$ cat config.mk
export PLATFORM = ihp-sg13g2
export DESIGN_NAME = image_blitter_flat
export DESIGN_NICKNAME = d
export VERILOG_FILES = /design/src/rtl/blit_pkg.sv /design/src/rtl/blit_if.sv /design/src/rtl/blit_pipe.sv /design/src/rtl/image_blitter.sv /design/src/flat_wrapper.sv
export SDC_FILE = /design/constraint.sdc
export NUM_CORES = 1
export LEC_CHECK = 0
export BUFFER_PORTS_ARGS = -buffer_cell sg13g2_buf_2
export CAP_MARGIN = 30
export CORE_UTILIZATION = 59
export CTS_CLUSTER_DIAMETER = 150
export DETAILED_ROUTE_END_ITERATION = 8
export GPL_TIMING_DRIVEN = 0
export PLACE_DENSITY = 0.83
export REMOVE_ABC_BUFFERS = 1
export SYNTH_ARGS = -nofsm -noshare
export SYNTH_HDL_FRONTEND = slang
export SYNTH_SLANG_ARGS = --single-unit
$ cat constraint.sdc
create_clock -name CLOCK_50 -period 2.2 [get_ports CLOCK_50]
set_clock_uncertainty 0.1 [all_clocks]
set_input_delay 0.22 -clock CLOCK_50 [delete_from_list [all_inputs] [get_ports CLOCK_50]]
set_output_delay 0.22 -clock CLOCK_50 [all_outputs]
set_load 0.03 [all_outputs]
$ cat src/rtl/blit_pkg.sv
// blit_pkg: mode encodings, FSM states and width helper shared by the blitter files
package blit_pkg;
  typedef enum logic [1:0] {
    MODE_OPAQUE = 2'b00,
    MODE_TRANSP = 2'b01,
    MODE_CLEAR  = 2'b10,
    MODE_RSVD   = 2'b11
  } mode_e;
  typedef enum logic [1:0] {ST_IDLE, ST_SCAN, ST_FLUSH, ST_DONE} state_e;
  function automatic int bits(input int n);
    return n > 1 ? $clog2(n) : 1;
  endfunction
endpackage

$ cat src/rtl/blit_if.sv
// blit_if: control, ROM read and pixel-write signals between controller, ROM, blitter and adapter
interface blit_if import blit_pkg::*; #(
  parameter int SCREEN_W    = 160,
  parameter int SCREEN_H    = 120,
  parameter int IMG_W       = 160,
  parameter int IMG_H       = 120,
  parameter int NUM_IMAGES  = 4,
  parameter int COLOUR_BITS = 3
) ();
  localparam int X_BITS    = bits(SCREEN_W);
  localparam int Y_BITS    = bits(SCREEN_H);
  localparam int I_BITS    = bits(NUM_IMAGES);
  localparam int ADDR_BITS = bits(NUM_IMAGES * IMG_W * IMG_H);
  logic                   start;
  logic [1:0]             mode;
  logic [I_BITS-1:0]      img_sel;
  logic [X_BITS-1:0]      x0;
  logic [Y_BITS-1:0]      y0;
  logic [COLOUR_BITS-1:0] fill_colour;
  logic [ADDR_BITS-1:0]   rom_addr;
  logic [COLOUR_BITS-1:0] rom_q;
  logic                   plot;
  logic [X_BITS-1:0]      x;
  logic [Y_BITS-1:0]      y;
  logic [COLOUR_BITS-1:0] colour;
  logic                   busy;
  logic                   done;
  modport master (
    output start, mode, img_sel, x0, y0, fill_colour, rom_q,
    input  rom_addr, plot, x, y, colour, busy, done
  );
  modport slave (
    input  start, mode, img_sel, x0, y0, fill_colour, rom_q,
    output rom_addr, plot, x, y, colour, busy, done
  );
endinterface

$ cat src/rtl/blit_pipe.sv
// blit_pipe: DEPTH-stage delay of {valid, clip, x, y} so coordinates line up with rom_q
module blit_pipe #(
  parameter int DEPTH = 1,
  parameter int XB    = 8,
  parameter int YB    = 7
) (
  input  logic          CLOCK_50,
  input  logic          reset_n,
  input  logic          valid_in,
  input  logic          clip_in,
  input  logic [XB-1:0] x_in,
  input  logic [YB-1:0] y_in,
  output logic          valid_out,
  output logic          clip_out,
  output logic [XB-1:0] x_out,
  output logic [YB-1:0] y_out
);
  localparam int W = XB + YB + 2;
  logic [W-1:0] sr [DEPTH];
  always_ff @(posedge CLOCK_50 or negedge reset_n)
    if (!reset_n)
      for (int i = 0; i < DEPTH; i++) sr[i] <= '0;
    else begin
      sr[0] <= {valid_in, clip_in, x_in, y_in};
      for (int i = 1; i < DEPTH; i++) sr[i] <= sr[i-1];
    end
  assign {valid_out, clip_out, x_out, y_out} = sr[DEPTH-1];
endmodule

$ cat src/rtl/image_blitter.sv
// image_blitter: start/busy/done raster copy of a ROM image (or a solid fill) into the VGA pixel port
module image_blitter import blit_pkg::*; #(
  parameter int SCREEN_W    = 160,
  parameter int SCREEN_H    = 120,
  parameter int IMG_W       = 160,
  parameter int IMG_H       = 120,
  parameter int NUM_IMAGES  = 4,
  parameter int COLOUR_BITS = 3,
  parameter int ROM_LATENCY = 1,
  parameter int KEY_COLOUR  = 0
) (
  input logic   CLOCK_50,
  input logic   reset_n,
  blit_if.slave bus
);
  localparam int X_BITS    = bits(SCREEN_W);
  localparam int Y_BITS    = bits(SCREEN_H);
  localparam int I_BITS    = bits(NUM_IMAGES);
  localparam int ADDR_BITS = bits(NUM_IMAGES * IMG_W * IMG_H);
  localparam int MW        = IMG_W > SCREEN_W ? IMG_W : SCREEN_W;
  localparam int MH        = IMG_H > SCREEN_H ? IMG_H : SCREEN_H;
  localparam int CW        = bits(MW);
  localparam int RW        = bits(MH);
  localparam int DW        = (X_BITS > CW ? X_BITS : CW) + 1;
  localparam int DH        = (Y_BITS > RW ? Y_BITS : RW) + 1;
  localparam logic [ADDR_BITS-1:0] IMG_SZ = ADDR_BITS'(IMG_W * IMG_H);
  localparam logic [ADDR_BITS-1:0] ROW_SZ = ADDR_BITS'(IMG_W);
  state_e                 state, state_n;
  logic [1:0]             mode_r;
  logic [I_BITS-1:0]      img_r;
  logic [X_BITS-1:0]      x0_r;
  logic [Y_BITS-1:0]      y0_r;
  logic [COLOUR_BITS-1:0] fill_r;
  logic [CW-1:0]          col, w_m1;
  logic [RW-1:0]          row, h_m1;
  logic [1:0]             fcnt;
  logic                   clear, col_end, last, scan, clip;
  logic [DW-1:0]          dx;
  logic [DH-1:0]          dy;
  logic                   p_valid, p_clip;
  logic [X_BITS-1:0]      p_x;
  logic [Y_BITS-1:0]      p_y;
  always_comb begin
    clear   = mode_r == MODE_CLEAR;
    scan    = state == ST_SCAN;
    w_m1    = clear ? CW'(SCREEN_W - 1) : CW'(IMG_W - 1);
    h_m1    = clear ? RW'(SCREEN_H - 1) : RW'(IMG_H - 1);
    col_end = col == w_m1;
    last    = col_end && row == h_m1;
    dx      = (clear ? DW'(0) : DW'(x0_r)) + DW'(col);
    dy      = (clear ? DH'(0) : DH'(y0_r)) + DH'(row);
    clip    = dx >= DW'(SCREEN_W) || dy >= DH'(SCREEN_H);
  end
  always_comb begin
    state_n = state;
    case (state)
      ST_IDLE:  state_n = bus.start ? ST_SCAN : ST_IDLE;
      ST_SCAN:  state_n = last ? ST_FLUSH : ST_SCAN;
      ST_FLUSH: state_n = fcnt == 2'(ROM_LATENCY - 1) ? ST_DONE : ST_FLUSH;
      ST_DONE:  state_n = ST_IDLE;
      default:  state_n = ST_IDLE;
    endcase
  end
  always_ff @(posedge CLOCK_50 or negedge reset_n)
    if (!reset_n) state <= ST_IDLE;
    else state <= state_n;
  always_ff @(posedge CLOCK_50 or negedge reset_n)
    if (!reset_n) begin
      mode_r <= '0;
      img_r  <= '0;
      x0_r   <= '0;
      y0_r   <= '0;
      fill_r <= '0;
      col    <= '0;
      row    <= '0;
      fcnt   <= '0;
    end else if (state == ST_IDLE && bus.start) begin
      mode_r <= bus.mode;
      img_r  <= bus.img_sel;
      x0_r   <= bus.x0;
      y0_r   <= bus.y0;
      fill_r <= bus.fill_colour;
      col    <= '0;
      row    <= '0;
      fcnt   <= '0;
    end else if (scan) begin
      col <= col_end ? '0 : col + 1'b1;
      row <= col_end ? row + 1'b1 : row;
    end else if (state == ST_FLUSH) fcnt <= fcnt + 1'b1;
  blit_pipe #(.DEPTH(ROM_LATENCY), .XB(X_BITS), .YB(Y_BITS)) u_pipe (
    .CLOCK_50 (CLOCK_50),
    .reset_n  (reset_n),
    .valid_in (scan),
    .clip_in  (clip),
    .x_in     (dx[X_BITS-1:0]),
    .y_in     (dy[Y_BITS-1:0]),
    .valid_out(p_valid),
    .clip_out (p_clip),
    .x_out    (p_x),
    .y_out    (p_y)
  );
  // outputs are pipe registers qualified by rom_q, which is itself registered inside the ROM
  assign bus.rom_addr = scan && !clear ? ADDR_BITS'(img_r) * IMG_SZ + ADDR_BITS'(row) * ROW_SZ + ADDR_BITS'(col) : '0;
  assign bus.busy     = scan || state == ST_FLUSH;
  assign bus.done     = state == ST_DONE;
  assign bus.plot     = p_valid && !p_clip && !(mode_r == MODE_TRANSP && bus.rom_q == COLOUR_BITS'(KEY_COLOUR));
  assign bus.x        = p_x;
  assign bus.y        = p_y;
  assign bus.colour   = !p_valid ? '0 : clear ? fill_r : bus.rom_q;
endmodule

$ cat src/flat_wrapper.sv
// flat-port wrapper written by rule: the top's interface ports become plain ports
module image_blitter_flat import blit_pkg::*;
#(
  parameter int SCREEN_W    = 160,
  parameter int SCREEN_H    = 120,
  parameter int IMG_W       = 160,
  parameter int IMG_H       = 120,
  parameter int NUM_IMAGES  = 4,
  parameter int COLOUR_BITS = 3,
  parameter int ROM_LATENCY = 1,
  parameter int KEY_COLOUR  = 0
)
  (CLOCK_50, reset_n, bus_start, bus_mode, bus_img_sel, bus_x0, bus_y0, bus_fill_colour, bus_rom_q, bus_rom_addr, bus_plot, bus_x, bus_y, bus_colour, bus_busy, bus_done);
  blit_if #(.SCREEN_W(SCREEN_W), .SCREEN_H(SCREEN_H), .IMG_W(IMG_W), .IMG_H(IMG_H), .NUM_IMAGES(NUM_IMAGES), .COLOUR_BITS(COLOUR_BITS)) bus_i ();
  input logic CLOCK_50;
  input logic reset_n;
  input wire logic [$bits(bus_i.start)-1:0] bus_start;
  input wire logic [$bits(bus_i.mode)-1:0] bus_mode;
  input wire logic [$bits(bus_i.img_sel)-1:0] bus_img_sel;
  input wire logic [$bits(bus_i.x0)-1:0] bus_x0;
  input wire logic [$bits(bus_i.y0)-1:0] bus_y0;
  input wire logic [$bits(bus_i.fill_colour)-1:0] bus_fill_colour;
  input wire logic [$bits(bus_i.rom_q)-1:0] bus_rom_q;
  output wire logic [$bits(bus_i.rom_addr)-1:0] bus_rom_addr;
  output wire logic [$bits(bus_i.plot)-1:0] bus_plot;
  output wire logic [$bits(bus_i.x)-1:0] bus_x;
  output wire logic [$bits(bus_i.y)-1:0] bus_y;
  output wire logic [$bits(bus_i.colour)-1:0] bus_colour;
  output wire logic [$bits(bus_i.busy)-1:0] bus_busy;
  output wire logic [$bits(bus_i.done)-1:0] bus_done;
  assign bus_i.start = bus_start;
  assign bus_i.mode = bus_mode;
  assign bus_i.img_sel = bus_img_sel;
  assign bus_i.x0 = bus_x0;
  assign bus_i.y0 = bus_y0;
  assign bus_i.fill_colour = bus_fill_colour;
  assign bus_i.rom_q = bus_rom_q;
  assign bus_rom_addr = bus_i.rom_addr;
  assign bus_plot = bus_i.plot;
  assign bus_x = bus_i.x;
  assign bus_y = bus_i.y;
  assign bus_colour = bus_i.colour;
  assign bus_busy = bus_i.busy;
  assign bus_done = bus_i.done;
  image_blitter #(.SCREEN_W(SCREEN_W), .SCREEN_H(SCREEN_H), .IMG_W(IMG_W), .IMG_H(IMG_H), .NUM_IMAGES(NUM_IMAGES), .COLOUR_BITS(COLOUR_BITS), .ROM_LATENCY(ROM_LATENCY), .KEY_COLOUR(KEY_COLOUR)) u_core (.CLOCK_50(CLOCK_50), .reset_n(reset_n), .bus(bus_i));
endmodule
==> results of run 1 <==
## kinds of logic after synthesis
family                    count (synthesis)  share of synthesized area, %
AOI/OAI and AO/OA                       110                          15.3
buffers and inverters                    70                          7.60
DFF                                      58                          37.8
xor gates and xnor gates                 53                          10.2
and+or+nand+nor                         210                          23.6
muxes                                    23                          5.55
## synth_stat cells (4+ instances only)
master | count | area (µm²)
a21oi_1 | 26 | 236
nor3_1 | 12 | 109
nand2b_1 | 8 | 72.6
dfrbpq_1 | 58 | 2840
nand4_1 | 10 | 109
buf_1 | 28 | 203
a21o_1 | 16 | 203
nand3_1 | 24 | 218
inv_1 | 24 | 131
buf_8 | 4 | 94.3
or2_1 | 5 | 45.4
xnor2_1 | 42 | 610
nand2_1 | 60 | 435
xor2_1 | 11 | 160
o21ai_1 | 43 | 390
nor2_1 | 59 | 428
a22oi_1 | 11 | 119
a221oi_1 | 12 | 174
buf_2 | 11 | 99.8
mux2_1 | 23 | 417
nor4_1 | 6 | 65.3
and2_1 | 10 | 90.7
## stage by stage
| stage | worst slack [ps] | hold slack, ps |
|---|---|---|
| 2_1_floorplan | -195 | 189 |
| 3_3_place_gp | -1160 | 210 |
| 3_5_place_dp | -336 | 213 |
| 4_1_cts | -180 | 52.4 |
| 5_1_grt | -510 | 47.2 |
| 6_report | -380 | 67.8 |
## layer usage
metal   global-route usage, %  part of all wire (%)  vias to the layer above
Metal5                  0.181                  0.94                        -
Metal3                   15.2                    37                      425
Metal2                   30.8                    47                     2200
Metal4                   1.84                    14                       23
Metal1                      -                     -                     2184
## worst max-delay path, stage by stage (launching register included)
cell	delay, ps
dfrbpq_2	220
buf_8	90
buf_16	70
a21oi_2	70
nor4_2	160
a221oi_1	90
buf_2	120
buf_2	100
a221oi_1	230
a21oi_2	160
buf_1	120
a21o_1	130
a22oi_1	100
mux2_1	180
buf_4	100
## sequential cells by signal, summed over array words and instances, names as in the netlist
name and count:
u_core.col 8, u_core.fcnt 2, u_core.fill_r 3, u_core.img_r 2, u_core.mode_r 2, u_core.row 7
u_core.state 2, u_core.u_pipe.sr 17, u_core.x0_r 8, u_core.y0_r 7
## worst max path at each step
stage                         startpoint                        end  slack [ps]  depth (start not counted)
3_5_place_dp   u_core.row[2]$_DFFE_PN0P_           bus_rom_addr[13]        -340                         12
4_1_cts        u_core.row[1]$_DFFE_PN0P_           bus_rom_addr[13]        -180                         14
6_report       u_core.row[1]$_DFFE_PN0P_           bus_rom_addr[12]        -380                         14
2_1_floorplan                  bus_start  u_core.col[5]$_DFFE_PN0P_        -190                          5
3_3_place_gp                   bus_start  u_core.col[5]$_DFFE_PN0P_       -1160                          6
5_1_grt        u_core.row[1]$_DFFE_PN0P_           bus_rom_addr[13]        -510                         13
## final cells by class
class                   instances  area, µm²
clock inverters                 6       32.7
clock buffers                  17        392
fillers                       468       2690
multi-input cells             396       4170
repair buffers                204       2050
inverters                      24        134
flip-flops and latches         58       2850
## timing repair
action	in CTS	in global routing
pin swaps	19	24
gates resized for setup	36	27
setup buffers	41	35
hold endpoints to repair	22	0
hold buffers	22	0
gates cloned	0	0
endpoints found under the setup margin	8	9
==> impl_metrics.json, run 1 <==
{
  "status": "complete, but fails checks",
  "violations": "fanout limit, setup timing",
  "whs_endpoint": "u_core.fcnt[0]$_DFFE_PN0P_",
  "netlist-cell-type-count": 31,
  "syn_area_um2": 7520,
  "required_ps": 1880,
  "fp.dieW_um": 148,
  "num_rows": 29,
  "route.detailed.drc": 0,
  "hp-class": "input pin to flip-flop",
  "final_cell_area_um2": 9630,
  "gp_congestion": 0.475,
  "hpwl_mm": 11.9,
  "setup_ws_ps": -380,
  "final_util_pct": 78.2,
  "wl_metal3_mm": 7.40,
  "r2r_cells": 11,
  "rsz0062_at_grt": "true",
  "worstPathArrival_ps": 2260,
  "setup_violations": 9,
  "min_period_ps": 2580,
  "fin_tns_setup_ps": -2640,
  "drv_cap": 0,
  "fanout_violations": 1,
  "diodes": 0,
  "antenna_found_initial": 0,
  "maxSlewHeadroom_pct": 83.4,
  "r2r-end": "u_core.u_pipe.sr[15]$_DFF_PN0_",
  "dp_cells": 599,
  "rrSetupSlack_ps": 70,
  "grt_util_all_layers_pct": 11.5,
  "hold_viol": 0,
  "netlist_instances": 524,
  "grt_overflow_total": 0,
  "reg2reg_from": "u_core.row[1]$_DFFE_PN0P_",
  "grt_pass1_vias": 4233,
  "routedWlPerCell_um": 28.2,
  "finalNetCount": 729,
  "yosysWarnings": 1,
  "cp-start-kind": "flip-flop",
  "grt_max_degree": 17,
  "final_cell_mix": "buf_2, buf_1, nand2_1, nor2_1, dfrbpq_1",
  "period_share_pct": 117,
  "placed_area_um2": 8080,
  "syn_avg_cell_area_um2": 14.4,
  "cts_tree": "built",
  "yosysSeqAreaShare_pct": 37.8,
  "crit_fanout": 5,
  "yosys_register_bits": 58,
  "slew_viol_final": 0,
  "fp.dieH_um": 148,
  "io_pins": 66,
  "numCtsBuffers": 17,
  "die_area_um2": 21900,
  "wl_mm": 19.9,
  "crit_path_end_kind": "primary output",
  "initial_core_util_pct": 61.1,
  "coreArea_um2": 12300,
  "drive_above_1_share_pct": 19.4,
  "syn2layout_area_growth_pct": 27.9,
  "ant_nets": 0,
  "clock_latency_ps": 340,
  "dr_wl_metal4_mm": 2.85,
  "vias": 4832,
  "n_tap_cell": 0,
  "dr.pass1.iters": 5,
  "port_buffers": 65,
  "wl_metal2_mm": 9.43,
  "tightest_slew_ps": 417,
  "grt_pass1_wl_mm": 28.6,
  "drt_iter0_markers": 571,
  "mostFrequentLayoutCell": "buf_2",
  "fmax_ghz": 0.388,
  "clk_pin_slew_worst_paths_ps": 30,
  "whs_path_depth": 4,
  "instances_no_fill": 705,
  "via_per_inst": 6.85,
  "min_from": "bus_start",
  "cts_root_buf": "buf_4",
  "cts_max_level": 4,
  "ys_dominant_reg_cell": "dfrbpq_1",
  "clock_path_buffers": 2,
  "cts_sinks": 58,
  "path_class": "flip-flop to primary output"
}
Power of run 1 is not shown: default switching activity piles up to over one toggle a cycle in this logic, so the estimate is an artifact.
==> run 2, diff against run 1 <==
--- a/config.mk
+++ b/config.mk
@@ -13,6 +13,7 @@
 export GPL_TIMING_DRIVEN = 0
 export PLACE_DENSITY = 0.83
 export REMOVE_ABC_BUFFERS = 1
+export SLEW_MARGIN = 0
 export SYNTH_ARGS = -nofsm -noshare
 export SYNTH_HDL_FRONTEND = slang
 export SYNTH_SLANG_ARGS = --single-unit
==> constraint.sdc (replaced) <==
create_clock -name CLOCK_50 -period 2.7 [get_ports CLOCK_50]
set_clock_uncertainty 0.1 [all_clocks]
set_input_delay 0.27 -clock CLOCK_50 [delete_from_list [all_inputs] [get_ports CLOCK_50]]
set_output_delay 0.27 -clock CLOCK_50 [all_outputs]
set_load 0.03 [all_outputs]
==> impl_metrics.json, run 2 (synthesis gave the netlist of run 1 again) <==
{
  "status": "complete, but fails checks",
  "n_tap_cell": 0,
  "slew_viol_final": 0,
  "die_area_um2": 21900,
  "setup_violations": 0,
  "coreArea_um2": 12300,
  "largest_registers": "u_core.u_pipe.sr x17, u_core.col x8, u_core.x0_r x8",
  "worstPathArrival_ps": 2250,
  "vias": 4208,
  "port_buffers": 65,
  "final_util_pct": 72.4,
  "mostFrequentLayoutCell": "buf_2",
  "cts_root_buf": "buf_4",
  "grt_overflow_total": 0,
  "fanout_violations": 1,
  "hp-class": "input pin to flip-flop",
  "clk_pin_slew_worst_paths_ps": 30,
  "grt_util_all_layers_pct": 10.0,
  "routedWlPerCell_um": 24.7,
  "largest-register": "u_core.u_pipe.sr",
  "fp.dieH_um": 148,
  "wl_metal3_mm": 6.39,
  "drt_iter0_markers": 386,
  "violations": "fanout limit",
  "largest_reg_flops": 17,
  "grt_max_degree": 17,
  "clock_latency_ps": 330,
  "dr_wl_metal4_mm": 1.34,
  "numCtsBuffers": 17,
  "antenna_found_initial": 0,
  "crit_path_end_kind": "primary output",
  "route.detailed.drc": 0,
  "finalNetCount": 680,
  "wl_metal2_mm": 8.43,
  "cts_sinks": 58,
  "cp-start-kind": "flip-flop",
  "via_per_inst": 6.41,
  "period_share_pct": 96.9,
  "tightest_slew_ps": 420,
  "gp_congestion": 0.475,
  "syn2layout_area_growth_pct": 18.4,
  "drv_cap": 0,
  "drive_above_1_share_pct": 15.5,
  "num_rows": 29,
  "grt_pass1_vias": 3871,
  "io_pins": 66,
  "grt_pass1_wl_mm": 25.1,
  "dr.pass1.iters": 7,
  "final_cell_mix": "buf_2, buf_1, nand2_1, nor2_1, dfrbpq_1",
  "hpwl_mm": 11.9,
  "fp.dieW_um": 148,
  "crit_fanout": 8,
  "ant_nets": 0,
  "cts_tree": "built",
  "required_ps": 2330,
  "path_class": "flip-flop to primary output",
  "fmax_ghz": 0.382,
  "hold_viol": 0,
  "clock_path_buffers": 2,
  "min_period_ps": 2620,
  "cts_max_level": 4,
  "diodes": 0,
  "initial_core_util_pct": 61.1,
  "maxSlewHeadroom_pct": 83.3,
  "wl_mm": 16.2
}
==> run 2: changes by cell type in the layout (fill, tap and decap cells not counted), moves of 3 or more <==
| cell | previous run | this run |
|---|---|---|
| buf_2 | 85 | 71 |
| buf_1 | 83 | 70 |
| dlygate4sd3_1 | 22 | 9 |
| buf_8 | 25 | 18 |
| a21oi_1 | 22 | 25 |
| a21oi_2 | 6 | 3 |
==> run 2: layer usage <==
metal | GRT usage, % | part of all wire [%]
Metal2 | 27.3 | 52
Metal4 | 0.761 | 8.2
Metal3 | 13.6 | 39
Metal5 | 0.131 | 0.43
==> run 2: per-stage QoR <==
step	cell area, µm²	worst slack, ps	TNS (ps)	hold slack (ps)	cells
after floorplan	7080	255	0	189	478
after global placement	7670	-712	-16600	210	543
after detailed placement	8080	114	0	213	599
after CTS	8630	1.07	0	1.59	633
after global routing	8910	-31.4	-66.3	0.863	656
final	8910	83.9	0	26.7	656
==> run 2: critical path, stage by stage, from the launching register on <==
cell and delay (ps):
dfrbpq_1 170, buf_1 130, buf_8 120, nand2_1 130, xor2_1 180, nand4_1 170, buf_2 130, nand3_1 60
nand4_1 120, buf_4 120, buf_1 80, a21o_1 110, a22oi_1 90, mux2_1 180, buf_2 110
==> run 2: cell type report <==
cell class              instances  area [µm²]
fillers                       574        3400
flip-flops and latches         58        2840
clock buffers                  17         392
inverters                      24         132
clock inverters                 6        32.7
repair buffers                155        1390
multi-input cells             396        4120
==> run 2: final timing paths <==
kind	cells past startpoint	to	from	slack [ps]
max	14	bus_rom_addr[12]	u_core.row[0]$_DFFE_PN0P_	80
min	2	u_core.y0_r[4]$_DFFE_PN0P_	bus_y0[4]	30
max reg2reg	10	u_core.u_pipe.sr[15]$_DFF_PN0_	u_core.row[0]$_DFFE_PN0P_	560
min reg2reg	2	u_core.fcnt[1]$_DFFE_PN0P_	u_core.fcnt[1]$_DFFE_PN0P_	220
max in group asynchronous	4	u_core.x0_r[7]$_DFFE_PN0P_	reset_n	1790
min in group asynchronous	2	u_core.x0_r[6]$_DFFE_PN0P_	reset_n	160
==> run 2: repair_timing <==
item | 4_1_cts | 5_1_grt
endpoints found under the hold margin | 4 | 5
setup buffers | 8 | 18
pin swaps | 4 | 9
resized for setup | 2 | 16
endpoints found under the setup margin | 5 | 6
hold buffers | 4 | 5
Power of run 2 is left out for the same reason.
==> run 3, diff against run 2 <==
==> constraint.sdc (replaced) <==
create_clock -name CLOCK_50 -period 2.94 [get_ports CLOCK_50]
set_clock_uncertainty 0.1 [all_clocks]
set_input_delay 0.294 -clock CLOCK_50 [delete_from_list [all_inputs] [get_ports CLOCK_50]]
set_output_delay 0.294 -clock CLOCK_50 [all_outputs]
set_load 0.03 [all_outputs]
==> impl_metrics.json, run 3 (synthesis gave the netlist of run 1 again) <==
{
  "fp.dieW_um": 148,
  "final_cell_mix": "buf_2, nand2_1, nor2_1, dfrbpq_1, buf_1",
  "clock_latency_ps": 330,
  "min_period_ps": 2740,
  "slew_viol_final": 0,
  "n_tap_cell": 0,
  "diodes": 0,
  "io_pins": 66,
  "final_util_pct": 69.8,
  "cts_tree": "built",
  "fp.dieH_um": 148,
  "required_ps": 2550,
  "hpwl_mm": 11.9,
  "hold_viol": 0,
  "route.detailed.drc": 0,
  "period_share_pct": 93.3,
  "rrSetupSlack_ps": 840,
  "gp_congestion": 0.475,
  "final_cell_area_um2": 8590,
  "coreArea_um2": 12300,
  "die_area_um2": 21900,
  "routedWlPerCell_um": 24.8,
  "largest_registers": "u_core.u_pipe.sr x17, u_core.col x8, u_core.x0_r x8",
  "dr.pass1.iters": 7,
  "num_rows": 29,
  "grt_util_all_layers_pct": 9.95,
  "grt_max_degree": 17,
  "finalNetCount": 653,
  "drt_iter0_markers": 361,
  "via_per_inst": 6.49,
  "numCtsBuffers": 17,
  "grt_pass1_wl_mm": 24.9,
  "vias": 4081,
  "maxSlewHeadroom_pct": 82.8,
  "clk_pin_slew_worst_paths_ps": 30,
  "cp-start-kind": "flip-flop",
  "wl_mm": 15.6,
  "antenna_found_initial": 0,
  "cts_sinks": 58,
  "ant_nets": 0,
  "pre_cts_slack_ps": 330,
  "fmax_ghz": 0.364,
  "grt_overflow_total": 0,
  "largest_reg_flops": 17,
  "path_class": "flip-flop to primary output",
  "fin_tns_setup_ps": 0,
  "crit_path_end_kind": "primary output",
  "status": "complete, but fails checks",
  "drv_cap": 0,
  "drive_above_1_share_pct": 14.9,
  "syn2layout_area_growth_pct": 14.2,
  "setup_ws_ps": 196,
  "tightest_slew_ps": 431,
  "initial_core_util_pct": 61.1,
  "worstPathArrival_ps": 2350,
  "placed_area_um2": 8080,
  "grt_pass1_vias": 3824,
  "n_fill_cell": 609,
  "crit_fanout": 8,
  "mostFrequentLayoutCell": "buf_2",
  "fanout_violations": 1,
  "largest-register": "u_core.u_pipe.sr",
  "cts_root_buf": "buf_4",
  "port_buffers": 65,
  "hp-class": "input pin to flip-flop",
  "cts_max_level": 4,
  "clock_path_buffers": 2,
  "violations": "fanout limit",
  "setup_violations": 0
}
-- run 3: metal layers --
layer / track usage [%] / vias up / wire [µm]
Metal3: 13.5 / 212 / 6140
Metal4: 0.761 / 2 / 1200
Metal1: - / 2032 / -
Metal2: 27.1 / 1835 / 8240
Metal5: 0.131 / - / 56
-- run 3: stage by stage --
step	instances	hold slack [ps]
floorplan	478	189
global placement	543	210
detailed placement	599	213
CTS	623	15.1
global route	629	3.91
finish	629	24.4
-- run 3: path summary, 6_finish.rpt --
path | end | cells past startpoint | start
worst max-delay path | bus_rom_addr[13] | 12 | u_core.row[1]$_DFFE_PN0P_
worst min register to register | u_core.fill_r[2]$_DFFE_PN0P_ | 1 | u_core.fill_r[2]$_DFFE_PN0P_
worst min-delay path | u_core.img_r[1]$_DFFE_PN0P_ | 3 | bus_img_sel[1]
worst max register to register | u_core.u_pipe.sr[15]$_DFF_PN0_ | 10 | u_core.row[0]$_DFFE_PN0P_
max in group asynchronous | u_core.img_r[0]$_DFFE_PN0P_ | 4 | reset_n
min in group asynchronous | u_core.x0_r[6]$_DFFE_PN0P_ | 2 | reset_n
-- run 3: area by class of cell --
type | count | area, µm² | area share (%)
multi-input combinational | 396 | 4110 | 47.9
sequential | 58 | 2840 | 33.1
timing repair buffer | 128 | 1080 | 12.6
clock buffer | 17 | 392 | 4.56
inverter | 24 | 131 | 1.52
clock inverter | 6 | 32.7 | 0.380
-- run 3: repair_timing --
item / 4_1_cts / 5_1_grt
cloned: 0 / 0
endpoints found under the setup margin: 3 / 5
pin swaps: 1 / 3
resized for setup: 1 / 4
setup buffers: 1 / 6
hold endpoints to repair: 0 / 1
hold buffers: 0 / 1
-- run 3: critical path: stages, from the launching register on --
cell	delay, ps
dfrbpq_1	190
buf_2	120
buf_1	140
a21oi_1	100
or3_1	160
a221oi_1	240
buf_2	200
a221oi_1	130
a21oi_2	200
nand3_1	120
a22oi_1	120
mux2_1	180
buf_2	110
Power of run 3 is left out for the same reason.
